### src/rtl/sdram_arb_pkg.sv
`default_nettype none
// ============================================================================
// sdram_arb_pkg : shared types and SDRAM map constants for the port arbiter
// Rev 1.0
// ============================================================================
package sdram_arb_pkg;

    typedef enum logic [1:0] {
        ST_IDLE    = 2'd0,
        ST_ACTIVE  = 2'd1,
        ST_RELEASE = 2'd2
    } arb_state_e;

    localparam int ADDR_W_DEF = 24;
    localparam int DATA_W_DEF = 16;

    // SDRAM word map: LCD GRAM frame first, photon-counter buffer right after it
    localparam int GRAM_BASE = 0;
    localparam int GRAM_LEN  = 384000;
    localparam int PCNT_BASE = 384000;
    localparam int PCNT_LEN  = 600;

endpackage
`default_nettype wire

### src/rtl/sdram_port_arbiter_rr_picker.sv
`default_nettype none
// ============================================================================
// rr_picker : combinational round-robin picker, searching from last_grant+1
// Rev 1.0
// ============================================================================
module rr_picker #(
    parameter int NUM_REQ = 3,
    parameter int IDX_W   = $clog2(NUM_REQ)
) (
    input  logic [NUM_REQ-1:0] req_i,
    input  logic [IDX_W-1:0]   last_grant_i,
    output logic [IDX_W-1:0]   grant_o,
    output logic               any_req_o
);

    logic             w_found;
    logic [IDX_W-1:0] w_idx;

    always_comb begin
        grant_o = '0;
        w_found = 1'b0;
        w_idx   = '0;
        // Offset 1 first, so the previous winner is considered last
        for (int i = 1; i <= NUM_REQ; i++) begin
            w_idx = IDX_W'((int'(last_grant_i) + i) % NUM_REQ);
            if (!w_found && req_i[w_idx]) begin
                grant_o = w_idx;
                w_found = 1'b1;
            end
        end
    end

    assign any_req_o = |req_i;

endmodule
`default_nettype wire

### src/rtl/sdram_port_arbiter.sv
`default_nettype none
// ============================================================================
// sdram_port_arbiter : round-robin sharing of the SDRAM glue port between
// NUM_REQ level-handshake requesters, with a done-timeout watchdog.
// Rev 1.0
// ============================================================================
module sdram_port_arbiter
    import sdram_arb_pkg::*;
#(
    parameter int NUM_REQ     = 3,
    parameter int ADDR_W      = ADDR_W_DEF,
    parameter int DATA_W      = DATA_W_DEF,
    parameter int TIMEOUT_CYC = 1023
) (
    input  logic                         clk,
    input  logic                         rst,
    input  logic                         en_i,
    input  logic [NUM_REQ-1:0]           req_rd_i,
    input  logic [NUM_REQ-1:0]           req_wr_i,
    input  logic [NUM_REQ*ADDR_W-1:0]    req_rd_addr_i,
    input  logic [NUM_REQ*ADDR_W-1:0]    req_wr_addr_i,
    input  logic [NUM_REQ*DATA_W-1:0]    req_wr_data_i,
    output logic [NUM_REQ-1:0]           rd_done_o,
    output logic [NUM_REQ-1:0]           wr_done_o,
    output logic [DATA_W-1:0]            rd_data_o,
    output logic                         sdram_rd_req_o,
    output logic [ADDR_W-1:0]            sdram_rd_addr_o,
    input  logic [DATA_W-1:0]            sdram_rd_data_i,
    input  logic                         sdram_rd_done_i,
    output logic                         sdram_wr_req_o,
    output logic [ADDR_W-1:0]            sdram_wr_addr_o,
    output logic [DATA_W-1:0]            sdram_wr_data_o,
    input  logic                         sdram_wr_done_i,
    output logic [$clog2(NUM_REQ)-1:0]   grant_id_o,
    output logic                         busy_o,
    output logic                         timeout_err_o
);

    localparam int IDX_W = $clog2(NUM_REQ);
    localparam int WD_W  = $clog2(TIMEOUT_CYC + 1);

    arb_state_e         state_q, state_d;
    logic [IDX_W-1:0]   grant_id_q, grant_id_d;
    logic [IDX_W-1:0]   last_grant_q, last_grant_d;
    logic               op_wr_q, op_wr_d;
    logic [ADDR_W-1:0]  addr_q, addr_d;
    logic [DATA_W-1:0]  wdata_q, wdata_d;
    logic [WD_W-1:0]    wdog_q, wdog_d;
    logic [NUM_REQ-1:0] rd_done_q, rd_done_d;
    logic [NUM_REQ-1:0] wr_done_q, wr_done_d;
    logic [DATA_W-1:0]  rd_data_q, rd_data_d;
    logic               timeout_err_q, timeout_err_d;

    logic [IDX_W-1:0]   w_pick;
    logic               w_any_req;
    logic               w_match;
    logic               w_expire;

    rr_picker #(
        .NUM_REQ (NUM_REQ),
        .IDX_W   (IDX_W)
    ) u_rr_picker (
        .req_i        (req_rd_i | req_wr_i),
        .last_grant_i (last_grant_q),
        .grant_o      (w_pick),
        .any_req_o    (w_any_req)
    );

    assign w_match  = op_wr_q ? sdram_wr_done_i : sdram_rd_done_i;
    assign w_expire = (wdog_q == WD_W'(TIMEOUT_CYC - 1));

    always_comb begin
        state_d       = state_q;
        grant_id_d    = grant_id_q;
        last_grant_d  = last_grant_q;
        op_wr_d       = op_wr_q;
        addr_d        = addr_q;
        wdata_d       = wdata_q;
        wdog_d        = wdog_q;
        rd_done_d     = '0;
        wr_done_d     = '0;
        rd_data_d     = rd_data_q;
        timeout_err_d = timeout_err_q;

        case (state_q)
            ST_IDLE: begin
                if (en_i && w_any_req) begin
                    grant_id_d   = w_pick;
                    last_grant_d = w_pick;
                    // A requester holding both levels gets its write first
                    op_wr_d      = req_wr_i[w_pick];
                    addr_d       = req_wr_i[w_pick]
                                 ? req_wr_addr_i[w_pick*ADDR_W +: ADDR_W]
                                 : req_rd_addr_i[w_pick*ADDR_W +: ADDR_W];
                    wdata_d      = req_wr_data_i[w_pick*DATA_W +: DATA_W];
                    wdog_d       = '0;
                    state_d      = ST_ACTIVE;
                end
            end

            ST_ACTIVE: begin
                if (w_match || w_expire) begin
                    state_d = ST_RELEASE;
                    if (op_wr_q) begin
                        wr_done_d[grant_id_q] = 1'b1;
                    end else begin
                        rd_done_d[grant_id_q] = 1'b1;
                        rd_data_d = w_match ? sdram_rd_data_i : '0;
                    end
                    if (!w_match) begin
                        timeout_err_d = 1'b1;
                    end
                end else begin
                    wdog_d = wdog_q + 1'b1;
                end
            end

            // One dead cycle lets the served requester drop req before the next pick
            ST_RELEASE: begin
                state_d = ST_IDLE;
            end

            default: begin
                state_d = ST_IDLE;
            end
        endcase
    end

    always_ff @(posedge clk or posedge rst) begin
        if (rst) begin
            state_q       <= ST_IDLE;
            grant_id_q    <= '0;
            last_grant_q  <= IDX_W'(NUM_REQ - 1);
            op_wr_q       <= 1'b0;
            addr_q        <= '0;
            wdata_q       <= '0;
            wdog_q        <= '0;
            rd_done_q     <= '0;
            wr_done_q     <= '0;
            rd_data_q     <= '0;
            timeout_err_q <= 1'b0;
        end else begin
            state_q       <= state_d;
            grant_id_q    <= grant_id_d;
            last_grant_q  <= last_grant_d;
            op_wr_q       <= op_wr_d;
            addr_q        <= addr_d;
            wdata_q       <= wdata_d;
            wdog_q        <= wdog_d;
            rd_done_q     <= rd_done_d;
            wr_done_q     <= wr_done_d;
            rd_data_q     <= rd_data_d;
            timeout_err_q <= timeout_err_d;
        end
    end

    assign sdram_rd_req_o  = (state_q == ST_ACTIVE) && !op_wr_q;
    assign sdram_wr_req_o  = (state_q == ST_ACTIVE) &&  op_wr_q;
    assign sdram_rd_addr_o = addr_q;
    assign sdram_wr_addr_o = addr_q;
    assign sdram_wr_data_o = wdata_q;
    assign rd_done_o       = rd_done_q;
    assign wr_done_o       = wr_done_q;
    assign rd_data_o       = rd_data_q;
    assign grant_id_o      = grant_id_q;
    assign busy_o          = (state_q != ST_IDLE);
    assign timeout_err_o   = timeout_err_q;

endmodule
`default_nettype wire
### config.mk
export PLATFORM = ihp-sg13g2
export DESIGN_NAME = sdram_port_arbiter
export DESIGN_NICKNAME = d
export VERILOG_FILES = /design/src/rtl/sdram_arb_pkg.sv /design/src/rtl/sdram_port_arbiter_rr_picker.sv /design/src/rtl/sdram_port_arbiter.sv
export SDC_FILE = /design/constraint.sdc
export NUM_CORES = 1
export LEC_CHECK = 0
export BUFFER_PORTS_ARGS = -buffer_cell sg13g2_buf_2
export CAP_MARGIN = 0
export CORE_MARGIN = 20
export CORE_UTILIZATION = 42
export CTS_CLUSTER_DIAMETER = 100
export DETAILED_ROUTE_END_ITERATION = 12
export GPL_TIMING_DRIVEN = 0
export PLACE_DENSITY = 0.79
export SYNTH_ARGS = -nofsm -noshare
export SYNTH_HDL_FRONTEND = slang
export SYNTH_HIERARCHICAL = 1
export SYNTH_SLANG_ARGS = --single-unit
### constraint.sdc
create_clock -name clk -period 2 [get_ports clk]
set_input_delay 0.1 -clock clk [delete_from_list [all_inputs] [get_ports clk]]
set_output_delay 0.1 -clock clk [all_outputs]
set_load 0.02 [all_outputs]
# Word level (Yosys, flattened, before mapping)
# Cells that the tools add are included.
[op_classes] addsub=4 n_mul=1 div_mod_pow=3 n_lt_le_gt_ge=6 n_eq_ne=5 shifts=3 muxes=30 bitwise_logic=3 reduce_logical=19
[op_table] operator="$shiftx 72x8->24" count=2
[op_table] operator="$mod 32x3->32 const B" count=3
[op_table] operator="$shiftx 48x7->16" count=1
[op_table] operator="$mux 24" count=1
[op_table] operator="$mux 10" count=2
[op_table] operator="$pmux 10 s2" count=1
[op_table] operator="$mux 3" count=6
[op_table] operator="$mux 16" count=1
[op_table] operator="$lt 2x3->1 const B" count=5
[op_table] operator="$add 10x1->10 const B" count=1
[op_table] operator="$eq 10x10->1 const B" count=1
[op_table] operator="$mux 2" count=5
[op_table] operator="$reduce_and 3->1" count=3
[op_table] operator="$bmux 1 s2" count=4
[op_table] operator="$mux 1" count=8
[op_table] operator="$add 2x2->3 const B" count=2
[op_table] operator="$logic_and 1x1->1" count=6
[op_table] operator="$ne 2x2->1 const B" count=3
[op_table] operator="$mul 2x2->4 const B" count=1
[op_table] operator="$pmux 2 s2" count=1
[op_table] operator="$reduce_and 2->1" count=2
[op_table] operator="$reduce_bool 2->1" count=2
[op_table] operator="$add 2x1->3 const B" count=1
[op_table] operator="$logic_not 1->1" count=3
[op_table] operator="other kinds (8)" count=9
[word_totals] reg_bits=80 inputBits=219 output_inout_bits=92 wordCells=85

# Logic depth before layout (Yosys ltp)
# Gate-level depths: netlist of the first run.
[logic_depth] ltp_word=14 mapped_depth=14 mapped_depth_nobuf=8

# Modules after synthesis
# Netlist of the first run, hierarchy kept.
[by_module_without_submodules] mod="sdram_port_arbiter" instances=1 cells_per_inst=558 area_per_inst_um2=8653.1 seq_area_each_um2=3870.1
[by_module_without_submodules] mod="rr_picker" instances=1 cells_per_inst=10 area_per_inst_um2=94.3 seq_area_each_um2=0.0

# Worst setup path before layout of the first run
# OpenSTA, ideal clock, no wires.
[synth_timing] path_kind="input -> register" from="input req_wr_i[2]" to="register addr_q[3] (netlist: sdram_rd_addr_o[3])" setup_ps=128 arrival_time_ps=1839 t_required_ps=1872 path_slack_ps=33 stages=14 n_path_buf=6 cell_sequence="buf_1 -> buf_1 -> buf_1 -> or2_1 -> inv_1 -> a221oi_1 -> buf_2 -> mux2_1 -> a22oi_1 -> buf_2 -> buf_2 -> mux2_1 -> nand2_1 -> nand3_1"
[synth_between] elab_chain_cells=13 elab_cells_between_ends=25 cone_classes="mul (1); shift (2); mux (14); bitwise (1); reduce/logical (7)"
[synth_rtl] item="start: declaration" line_no="sdram_port_arbiter.sv:19" rtl="input logic [NUM_REQ-1:0] req_wr_i,"
[synth_rtl] item="$or 3x3->3 *" line_no="sdram_port_arbiter.sv:63" rtl=".req_i (req_rd_i | req_wr_i),"
[synth_rtl] item="$bmux 1 s2" line_no="sdram_port_arbiter_rr_picker.sv:26" rtl="if (!w_found && req_i[w_idx]) begin"
[synth_rtl] item="$mux 1 (not written as such)" line_no="sdram_port_arbiter_rr_picker.sv:26"
[synth_rtl] item="$mux 1" line_no="sdram_port_arbiter_rr_picker.sv:26"
[synth_rtl] item="$logic_not 1->1" line_no="sdram_port_arbiter_rr_picker.sv:26"
[synth_rtl] item="$logic_and 1x1->1" line_no="sdram_port_arbiter_rr_picker.sv:26"
[synth_rtl] item="$mux 1" line_no="sdram_port_arbiter_rr_picker.sv:26"
[synth_rtl] item="$logic_not 1->1" line_no="sdram_port_arbiter_rr_picker.sv:26"
[synth_rtl] item="$logic_and 1x1->1" line_no="sdram_port_arbiter_rr_picker.sv:26"
[synth_rtl] item="$mux 2 *" line_no="sdram_port_arbiter_rr_picker.sv:26"
[synth_rtl] item="via w_pick[1]" line_no="sdram_port_arbiter.sv:54" rtl="logic [IDX_W-1:0] w_pick;"
[synth_rtl] item="$mul 2x2->4 or $bmux 1 s2 (tied branches)" line_no="sdram_port_arbiter.sv:93, sdram_port_arbiter.sv:94, sdram_port_arbiter.sv:92"
[synth_rtl] item="$shiftx 72x8->24, or another cell as far along" line_no="sdram_port_arbiter.sv:94" rtl=": req_rd_addr_i[w_pick*ADDR_W +: ADDR_W];"
[synth_rtl] item="$mux 24 *" line_no="sdram_port_arbiter.sv:93" rtl="? req_wr_addr_i[w_pick*ADDR_W +: ADDR_W]"
[synth_rtl] item="end signal: assignment" line_no="sdram_port_arbiter.sv:147" rtl="addr_q <= addr_d;"
[synth_rtl] item="end: declaration" line_no="sdram_port_arbiter.sv:46" rtl="logic [ADDR_W-1:0] addr_q, addr_d;"
# Mark *: on every way through the listed nets, which the timed path passes. The rest lies on a longest branch. The select of a mux whose other input is x is not followed.
# A chain may end at the register's enable or synchronous reset.

# Final worst setup path of the first run
[layout_timing] from="input req_wr_i[2]" to="register addr_q[9] (netlist: sdram_rd_addr_o[9])"
# The elaborated chain is that of the path after synthesis.

==> results of run 1 <==
==> worst paths after layout <==
path	to	slack, ns	cells past startpoint
hold reg to reg	timeout_err_o	0.28	1
setup reg to reg	sdram_rd_addr_o[9]	0.10	12
setup / recovery	sdram_rd_addr_o[9]	0.06	18
max in group asynchronous	sdram_wr_data_o[5]	1.10	6
hold / removal	rd_data_o[14]	0.03	3
min in group asynchronous	sdram_wr_data_o[8]	0.35	4
==> timing repair <==
item	in CTS	in global routing
setup buffers	3	1
hold buffers	0	0
cloned	0	0
setup endpoints to repair	40	30
pin swaps	1	0
resized for setup	16	6
==> final cells by class <==
type | instances | area [µm²]
fillers | 1077 | 7360
multi-input cells | 410 | 4270
flip-flops and latches | 79 | 3870
repair buffers | 362 | 3250
clock buffers | 17 | 749
plain buffers | 68 | 581
inverters | 11 | 59.9
clock inverters | 1 | 5.44
==> cell families after synthesis <==
group                  Yosys count  share of synthesized area [%]
multiplexers                    51                           10.6
flip-flops                      79                           44.2
XOR/XNOR                         7                           1.16
AND/OR/NAND/NOR                224                           22.1
buffers and inverters           79                           6.95
AO/OA/AOI/OAI                  128                           15.0
==> synth_stat cells (all sizes together) (3+ instances only) <==
cell / instances / area (µm²)
nand2b: 37 / 336
or2: 5 / 47.2
dfrbpq: 79 / 3870
and2: 18 / 163
nand2: 54 / 392
and3: 3 / 38.1
xor2: 5 / 72.6
inv: 11 / 59.9
a21o: 18 / 229
a22oi: 41 / 445
buf: 68 / 548
o21ai: 41 / 372
mux2: 51 / 925
nor2b: 26 / 236
a21oi: 26 / 236
nor2: 35 / 254
nand3: 35 / 318
nor3: 4 / 50.8
==> sequential cells by signal (all words and copies together), names as in the netlist, 2 cells and up <==
name             flops
grant_id_o           2
rd_data_o           16
rd_done_o            3
sdram_rd_addr_o     24
sdram_wr_data_o     16
state_q              2
wdog_q              10
wr_done_o            3
==> power breakdown <==
group	total, µW	internal [µW]	switching, µW
combinational	3100	1370	1730
clock	1710	1200	513
sequential	3210	2960	253
total	8020	5530	2490
==> cell usage in the layout (no fill, tap or decap) <==
master / synthesis / layout
dfrbpq_1: 79 / 79
o21ai_1: 41 / 41
buf_8: 0 / 4
nand4_1: 2 / 2
inv_1: 11 / 12
nor3_1: 2 / 2
buf_16: 1 / 17
buf_1: 61 / 105
and3_1: 3 / 3
a21o_1: 18 / 18
nor3_2: 2 / 2
nand3b_1: 2 / 2
or2_1: 4 / 4
a22oi_1: 41 / 41
buf_2: 5 / 314
nand2b_1: 37 / 37
a221oi_1: 2 / 2
or2_2: 1 / 1
mux2_1: 51 / 51
nor4_2: 1 / 1
xor2_1: 5 / 5
buf_4: 1 / 7
nor2_1: 35 / 35
xnor2_1: 2 / 2
a21oi_1: 26 / 26
nand3_1: 35 / 35
or3_2: 2 / 2
nor2b_1: 26 / 26
nand2_1: 54 / 54
and2_1: 18 / 18
==> routing by layer <==
metal,routed length (µm),part of all wire (%),vias to the layer above,GRT usage (%)
Metal5,0,0,-,0
Metal4,933,3.2,0,0.0935
Metal3,12900,44,131,18.2
Metal2,15800,53,2447,29.1
Metal1,-,-,2760,-
==> critical path, stage by stage <==
cell and delay (ns):
buf_4 0.10, buf_8 0.09, buf_4 0.11, buf_2 0.11, buf_4 0.13, or2_1 0.10
inv_1 0.04, a221oi_1 0.11, buf_2 0.12, buf_4 0.12, mux2_1 0.17, a22oi_1 0.10
buf_4 0.14, buf_2 0.11, buf_8 0.10, mux2_1 0.17, nand2_1 0.06, nand3_1 0.11
==> per-stage QoR <==
| step | TNS (ns) | total power (µW) | cells | utilization, % | hold slack, ns |
|---|---|---|---|---|---|
| 3_5_place_dp | -27.70 | 6250 | 926 | 59.1 | 0.276 |
| 2_1_floorplan | 0 | 4940 | 568 | - | 0.254 |
| 5_1_grt | -0.0134 | 8400 | 948 | 63.5 | 0.00896 |
| 4_1_cts | 0 | 8010 | 947 | 63.2 | 0.0145 |
| 3_3_place_gp | -30.15 | 6060 | 875 | 57.3 | 0.271 |
| 6_report | 0 | 8020 | 948 | 63.5 | 0.0326 |
==> results.json, run 1 <==
{
  "grt_remaining_overflow": 0,
  "synthFlopType": "dfrbpq_1",
  "violations": "max-fanout violations",
  "rows": 37,
  "skew_ns": 0.00312,
  "ios": 311,
  "placed_area_mm2": 0.0119,
  "setup_violations": 0,
  "root_buffer": "buf_8",
  "grt_pass1_wl_mm": 42.5,
  "start_util_pct": 43.4,
  "grt_max_degree": 17,
  "drc": 0,
  "clk_pin_slew_worst_paths_ns": 0.03,
  "area_growth_pct": 46.1,
  "die_y_um": 184,
  "run_status": "complete, but fails checks",
  "place_ws_ns": -0.987,
  "tap-cell-count": 0,
  "hold_class": "in2reg",
  "portBuffers": 307,
  "core-area_mm2": 0.0201,
  "critPathLaunchType": "input port",
  "crit_fanout": 8,
  "reg2reg_from": "grant_id_o[0]",
  "cap_violations": 0,
  "syn_nets": 787,
  "hold_viol_final": 0,
  "slew_violations": 0,
  "drt_wl_total_mm": 29.6,
  "drt-pass1-iter-count": 5,
  "place_congestion": 0.642,
  "antenna_cells": 0,
  "startpoint": "req_wr_i[2]",
  "p_per_area_mw_per_mm2": 627,
  "ir_drop_mv": 13.1,
  "criticalPathCategory": "in2reg",
  "synth_cell_type_count": 29,
  "via_per_inst": 5.63,
  "drt_iter0_markers": 281,
  "drv_fanout": 1,
  "grt_pass1_vias": 5630,
  "cp_data_required_time_ns": 2.15,
  "wl_per_cell_um": 31.2,
  "antenna_found_initial": 0,
  "post-route-period-util_pct": 97.0,
  "htree_num_levels": 4,
  "clock_sinks": 79,
  "avgSynthCellArea_um2": 15.4,
  "vias": 5338,
  "synth_area_mm2": 0.00875,
  "p_leak_uw": 0.553,
  "drive_gt1_share_pct": 36.7,
  "die_area_mm2": 0.0340,
  "timing.fmax_mhz": 515,
  "worst_slack_ns": 0.0597,
  "stdcell_area_mm2": 0.0128,
  "grt_use_total_pct": 11.5,
  "cts_buffers": 17,
  "cts_tree": "done",
  "cp.arrival_ns": 2.09,
  "fp.dieW_um": 184,
  "worst_hold_startpoint": "sdram_rd_data_i[14]",
  "cp-end-kind": "register",
  "ant_nets": 0,
  "ys_seq_area_share_pct": 44.2,
  "tightest_slew_ns": 0.268,
  "period_needed_ns": 1.94,
  "fin_nets": 1168,
  "clkLatencyLatePin_ns": 0.29,
  "clockBufferDepth": 2,
  "relSlewSlack_pct": 89.3,
  "synthesis.instances": 568,
  "dp_hpwl_mm": 25.3,
  "ys_warn_count": 4,
  "synth-seq-cells": 79
}
Power figures use the tool's default switching activity.
==> run 2: changes to the inputs <==
--- a/config.mk
+++ b/config.mk
@@ -8,11 +8,11 @@
 export BUFFER_PORTS_ARGS = -buffer_cell sg13g2_buf_2
 export CAP_MARGIN = 0
 export CORE_MARGIN = 20
-export CORE_UTILIZATION = 42
+export CORE_UTILIZATION = 50
 export CTS_CLUSTER_DIAMETER = 100
 export DETAILED_ROUTE_END_ITERATION = 12
 export GPL_TIMING_DRIVEN = 0
-export PLACE_DENSITY = 0.79
+export PLACE_DENSITY = 0.88
 export SYNTH_ARGS = -nofsm -noshare
 export SYNTH_HDL_FRONTEND = slang
 export SYNTH_HIERARCHICAL = 1
==> constraint.sdc (replaced) <==
create_clock -name clk -period 2.47 [get_ports clk]
set_input_delay 0.1235 -clock clk [delete_from_list [all_inputs] [get_ports clk]]
set_output_delay 0.1235 -clock clk [all_outputs]
set_load 0.02 [all_outputs]
==> run 2 against run 1 <==
  * The run still ends with max-fanout violations unresolved
  * Cell area is 3.1% lower
  * Setup slack better by 0.060 ns
  * Combinational power is 20% lower
  * Sequential cell count stayed put
  * Hold slack worse by 0.012 ns
  * Largest cell class unchanged
  * Non-clock buffer count is 1 higher
==> results.json, run 2 (synthesis results as in run 1) <==
{
  "run_status": "complete, but fails checks",
  "violations": "max-fanout violations",
  "drt-pass1-iter-count": 4,
  "reg2reg_setup_slack_ns": 0.33,
  "timing.reg2reg.worst_path_depth": 12,
  "reg2reg_from": "grant_id_o[0]",
  "die_y_um": 172,
  "vias": 5456,
  "ant_nets": 0,
  "cts_tree": "done",
  "crit_fanout": 8,
  "largest_register_ffs": 24,
  "route.metal3.wl_mm": 12.1,
  "rsz0062_at_grt": "no",
  "fp.dieW_um": 172,
  "whs_path_depth": 3,
  "clkLatencyLatePin_ns": 0.33,
  "setup_violations": 0,
  "criticalPathCategory": "in2reg",
  "critPathSlowestCell": "buf_1",
  "dp_hpwl_mm": 25.0,
  "fillers": 841,
  "p_leak_uw": 0.371,
  "cap_violations": 0,
  "period_needed_ns": 2.35,
  "core-area_mm2": 0.0170,
  "relSlewSlack_pct": 88.3,
  "cpPeakStageDelay_ns": 0.22,
  "tap-cell-count": 0,
  "rows": 34,
  "ir_drop_mv": 5.93,
  "die_area_mm2": 0.0297,
  "area_growth_pct": 41.6,
  "final_cell_mix": "buf_2, buf_1, dfrbpq_1",
  "post-route-period-util_pct": 95.2,
  "fin_nets": 1169,
  "final_common_cell": "buf_2",
  "skew_ns": 0.00361,
  "hold_end": "rd_data_o[15]",
  "cp-end-kind": "register",
  "cp.arrival_ns": 2.54,
  "p_per_area_mw_per_mm2": 475,
  "tightest_slew_ns": 0.294,
  "clk_pin_slew_worst_paths_ns": 0.03,
  "cts_buffers": 17,
  "crit_chain": "buf_1, buf_1, buf_1, buf_1, or2_1, inv_1, a221oi_1, buf_2, buf_2, mux2_1, a22oi_1, buf_2, buf_2, buf_1, mux2_1, nand2_1, nand3_1",
  "drv_fanout": 1,
  "hold_slack_ns": 0.0205,
  "via_per_inst": 5.75,
  "clockBufferDepth": 2,
  "start_util_pct": 51.6,
  "worst_hold_startpoint": "sdram_rd_data_i[15]",
  "crit_top_cell": "buf_1",
  "grt_pass1_wl_mm": 41.1,
  "slew_violations": 0,
  "grt_use_total_pct": 12.9,
  "wl_per_cell_um": 30.6,
  "wl_metal4_mm": 1.26,
  "drt_iter0_markers": 295,
  "cp_data_required_time_ns": 2.66,
  "root_buffer": "buf_4",
  "drt_wl_total_mm": 29.1,
  "portBuffers": 307,
  "clock_sinks": 79,
  "place_congestion": 0.656,
  "drive_gt1_share_pct": 35.6,
  "ios": 311,
  "grt_max_degree": 17,
  "grt_remaining_overflow": 0,
  "htree_num_levels": 4,
  "postLayoutCoreUtil_pct": 73.0,
  "hold_class": "in2reg",
  "drc": 0,
  "antenna_found_initial": 0,
  "hold_viol_final": 0,
  "timing.rr.end": "sdram_rd_addr_o[9]",
  "antenna_cells": 0,
  "metal2_length_mm": 15.7,
  "critPathLaunchType": "input port",
  "grt_pass1_vias": 5439,
  "timing.fmax_mhz": 425
}
[run 2: cell types whose count changed in the layout (fill, tap and decap cells not counted), sizes merged]
cell	previous run	this run
buf	447	443
dlygate4sd3	0	5
[run 2: final cells by class]
cell class / instances / area [µm²] / share of cell area (%)
multi-input combinational: 410 / 4270 / 34.5
inverter: 11 / 59.9 / 0.483
sequential: 79 / 3870 / 31.2
clock inverter: 1 / 5.44 / 0.0439
timing repair buffer: 363 / 3240 / 26.1
clock buffer: 17 / 392 / 3.16
buffer: 68 / 548 / 4.42
[run 2: critical path, delay by kind of cell]
kind / cells / cell delay [ns]
muxes: 2 / 0.41
AOI/OAI and AO/OA: 2 / 0.20
buffers and inverters: 10 / 1.52
and+or+nand+nor: 3 / 0.28
[run 2: routing by layer]
layer   GRT usage (%)  part of all wire [%]  up-vias
Metal2           33.1                    54     2505
Metal3           19.4                    42      186
Metal4          0.560                   4.3        2
Metal5              0                 0.093        -
Metal1              -                     -     2763
[run 2: what timing repair did]
item	4_1_cts	5_1_grt
setup endpoints to repair	0	12
gates resized for setup	0	1
endpoints found under the hold margin	0	5
setup buffers	0	0
hold buffers	0	5
[run 2: worst max-delay path by stage]
stage | cells after the start | startpoint | slack [ns] | to
6_report | 17 | req_wr_i[2] | 0.12 | sdram_rd_addr_o[9]
5_1_grt | 17 | req_wr_i[2] | 0.02 | sdram_rd_addr_o[4]
4_1_cts | 17 | req_wr_i[2] | 0.09 | sdram_rd_addr_o[9]
3_5_place_dp | 17 | req_wr_i[2] | -0.27 | sdram_rd_addr_o[10]
3_3_place_gp | 14 | req_wr_i[2] | 0.05 | sdram_rd_addr_o[1]
2_1_floorplan | 14 | req_wr_i[2] | 0.48 | sdram_rd_addr_o[3]
[run 2: stage by stage]
| step | setup slack (ns) | instance area (µm²) | TNS (ns) | cells | power (µW) |
|---|---|---|---|---|---|
| after floorplan | 0.480 | 8750 | 0 | 568 | 4000 |
| after global placement | 0.0508 | 11500 | 0 | 875 | 4890 |
| after detailed placement | -0.266 | 11900 | -3.09 | 926 | 5060 |
| after CTS | 0.0863 | 12300 | 0 | 944 | 5880 |
| after global routing | 0.0199 | 12400 | 0 | 949 | 6160 |
| final | 0.119 | 12400 | 0 | 949 | 5880 |
[run 2: power by group]
| part | switching (µW) | internal, µW | total, µW |
|---|---|---|---|
| combinational | 1410 | 1060 | 2470 |
| clock | 323 | 488 | 811 |
| sequential | 205 | 2390 | 2600 |
| total | 1940 | 3940 | 5880 |
==> run 3: changes to the inputs <==
--- a/config.mk
+++ b/config.mk
@@ -12,7 +12,7 @@
 export CTS_CLUSTER_DIAMETER = 100
 export DETAILED_ROUTE_END_ITERATION = 12
 export GPL_TIMING_DRIVEN = 0
-export PLACE_DENSITY = 0.88
+export PLACE_DENSITY_LB_ADDON = 0.12
 export SYNTH_ARGS = -nofsm -noshare
 export SYNTH_HDL_FRONTEND = slang
 export SYNTH_HIERARCHICAL = 1
==> run 3 against run 2 <==
  * The flow still finishes with violations (max-fanout violations)
  * Via count grew 1.7%
  * Count of clock-buffer cells in the layout is the same
  * First-iteration DRC count shrank 0.68%
  * Final cell count grew 0.74%
  * Wire length grew 0.54%
  * Non-clock buffer count grew 7
  * Maximum frequency grew 4.1%
  * Clock power grew 2%
  * Largest cell class unchanged
==> results.json, run 3 (synthesis results as in run 1) <==
{
  "placed_area_mm2": 0.0119,
  "stdcell_area_mm2": 0.0125,
  "die_y_um": 172,
  "clock_sinks": 79,
  "portBuffers": 307,
  "vias": 5547,
  "largest_register_ffs": 24,
  "combPwrFrac_pct": 41.8,
  "p_int_uw": 3950,
  "cp_data_required_time_ns": 2.67,
  "via_per_inst": 5.80,
  "drive_gt1_share_pct": 35.9,
  "regArea_mm2": 0.00387,
  "wl_per_cell_um": 30.6,
  "die_area_mm2": 0.0297,
  "grt_pass1_wl_mm": 42.3,
  "drt_iter0_markers": 293,
  "ios": 311,
  "grt_pass1_vias": 5608,
  "cap_violations": 0,
  "grt_max_degree": 17,
  "ant_nets": 0,
  "cp-end-kind": "register",
  "cts_buffers": 17,
  "antenna_found_initial": 0,
  "reg2reg_setup_slack_ns": 0.42,
  "htree_num_levels": 4,
  "dp_hpwl_mm": 24.7,
  "cp.arrival_ns": 2.46,
  "tightest_slew_ns": 0.297,
  "violations": "max-fanout violations",
  "clkLatencyLatePin_ns": 0.33,
  "post-route-period-util_pct": 91.4,
  "cts_tree": "done",
  "postLayoutCoreUtil_pct": 73.7,
  "rows": 34,
  "setup_violations": 0,
  "final_common_cell": "buf_2",
  "p_sw_share_pct": 32.9,
  "hold_class": "in2reg",
  "multi_input_area_mm2": 0.00427,
  "core-area_mm2": 0.0170,
  "run_status": "complete, but fails checks",
  "cts_setup_buffers": 0,
  "relSlewSlack_pct": 88.1,
  "clockBufferDepth": 2,
  "grt_remaining_overflow": 0,
  "clk_pin_slew_worst_paths_ns": 0.03,
  "root_buffer": "buf_4",
  "placed_cells": 926,
  "period_needed_ns": 2.26,
  "rsz0062_at_grt": "no",
  "fin_cells": 956,
  "fin_nets": 1176,
  "drv_fanout": 1,
  "antenna_cells": 0,
  "grt_use_total_pct": 13.1,
  "fillers": 855,
  "p_leak_uw": 0.361,
  "hold_slack_ns": 0.0132,
  "skew_ns": 0.00626,
  "critPathLaunchType": "input port",
  "timing.fmax_mhz": 443,
  "final_cell_mix": "buf_2, buf_1, dfrbpq_1",
  "ir_drop_mv": 10.3,
  "switchingPower_uw": 1940,
  "crit_fanout": 8,
  "seqPwrFrac_pct": 44.2,
  "tap-cell-count": 0,
  "hold_viol_final": 0,
  "drt_wl_total_mm": 29.2,
  "slew_violations": 0,
  "drt-pass1-iter-count": 5,
  "p_per_area_mw_per_mm2": 471,
  "place_congestion": 0.655,
  "fp.dieW_um": 172,
  "drc": 0,
  "criticalPathCategory": "in2reg",
  "p_clk_share_pct": 14.0,
  "area_growth_pct": 43.0,
  "start_util_pct": 51.6
}
==> run 3: cell types whose count changed in the layout (fill, tap and decap cells not counted), sizes merged <==
cell         previous run  this run
dlygate4sd3             5        12
==> run 3: repair_timing <==
action / 4_1_cts / 5_1_grt
endpoints found under the hold margin: 6 / 6
endpoints found under the setup margin: 15 / 13
resized for setup: 4 / 2
hold buffers: 6 / 6
==> run 3: metrics by stage <==
stage               setup TNS (ns)  total power, µW  setup WS, ns
floorplan                        0             4000         0.480
global placement                 0             4880        0.0451
detailed placement           -9.94             5050        -0.553
CTS                              0             5880        0.0605
global route                     0             6180        0.0801
finish                           0             5890         0.213
==> run 3: final cells by class <==
class                      count  area share [%]
buffer                        68            4.40
timing repair buffer         370            26.9
clock buffer                  17            3.13
multi-input combinational    410            34.1
inverter                      11           0.479
sequential                    79            30.9
clock inverter                 1          0.0435
==> run 3: critical path: stages <==
cell and delay, ns:
buf_2 0.12, buf_1 0.12, buf_2 0.14, buf_1 0.15
buf_2 0.16, or2_1 0.12, inv_1 0.03, a221oi_1 0.13
buf_2 0.16, buf_2 0.16, mux2_1 0.19, a22oi_1 0.08
buf_2 0.15, buf_2 0.14, buf_2 0.16, mux2_1 0.20
nand2_1 0.05, nand3_1 0.08
==> run 3: layer usage <==
layer / share of wire, % / vias up / global-route usage [%] / wire (µm)
Metal1: - / 2774 / - / -
Metal2: 52 / 2549 / 32.9 / 15100
Metal3: 43 / 224 / 20.2 / 12500
Metal4: 5.5 / 0 / 0.637 / 1600
Metal5: 0 / - / 0 / 0
==> run 3: path summary, 6_finish.rpt <==
path,start,to,cells after the start
worst max register to register,last_grant_q[1],sdram_rd_addr_o[0],13
min in group asynchronous,rst,wdog_q[9],4
worst max-delay path,req_wr_i[2],sdram_rd_addr_o[0],18
max in group asynchronous,rst,sdram_rd_addr_o[17],6
worst min-delay path,req_wr_data_i[19],sdram_wr_data_o[3],3
worst min register to register,timeout_err_o,timeout_err_o,1
==> run 3: power groups by stage <==
stage | logic, µW | registers, µW | clock network, µW
after floorplan | 1210 | 2790 | 0
after global placement | 2280 | 2600 | 0
after detailed placement | 2440 | 2610 | 0
after CTS | 2460 | 2600 | 830
after global routing | 2660 | 2640 | 876
final | 2460 | 2600 | 827
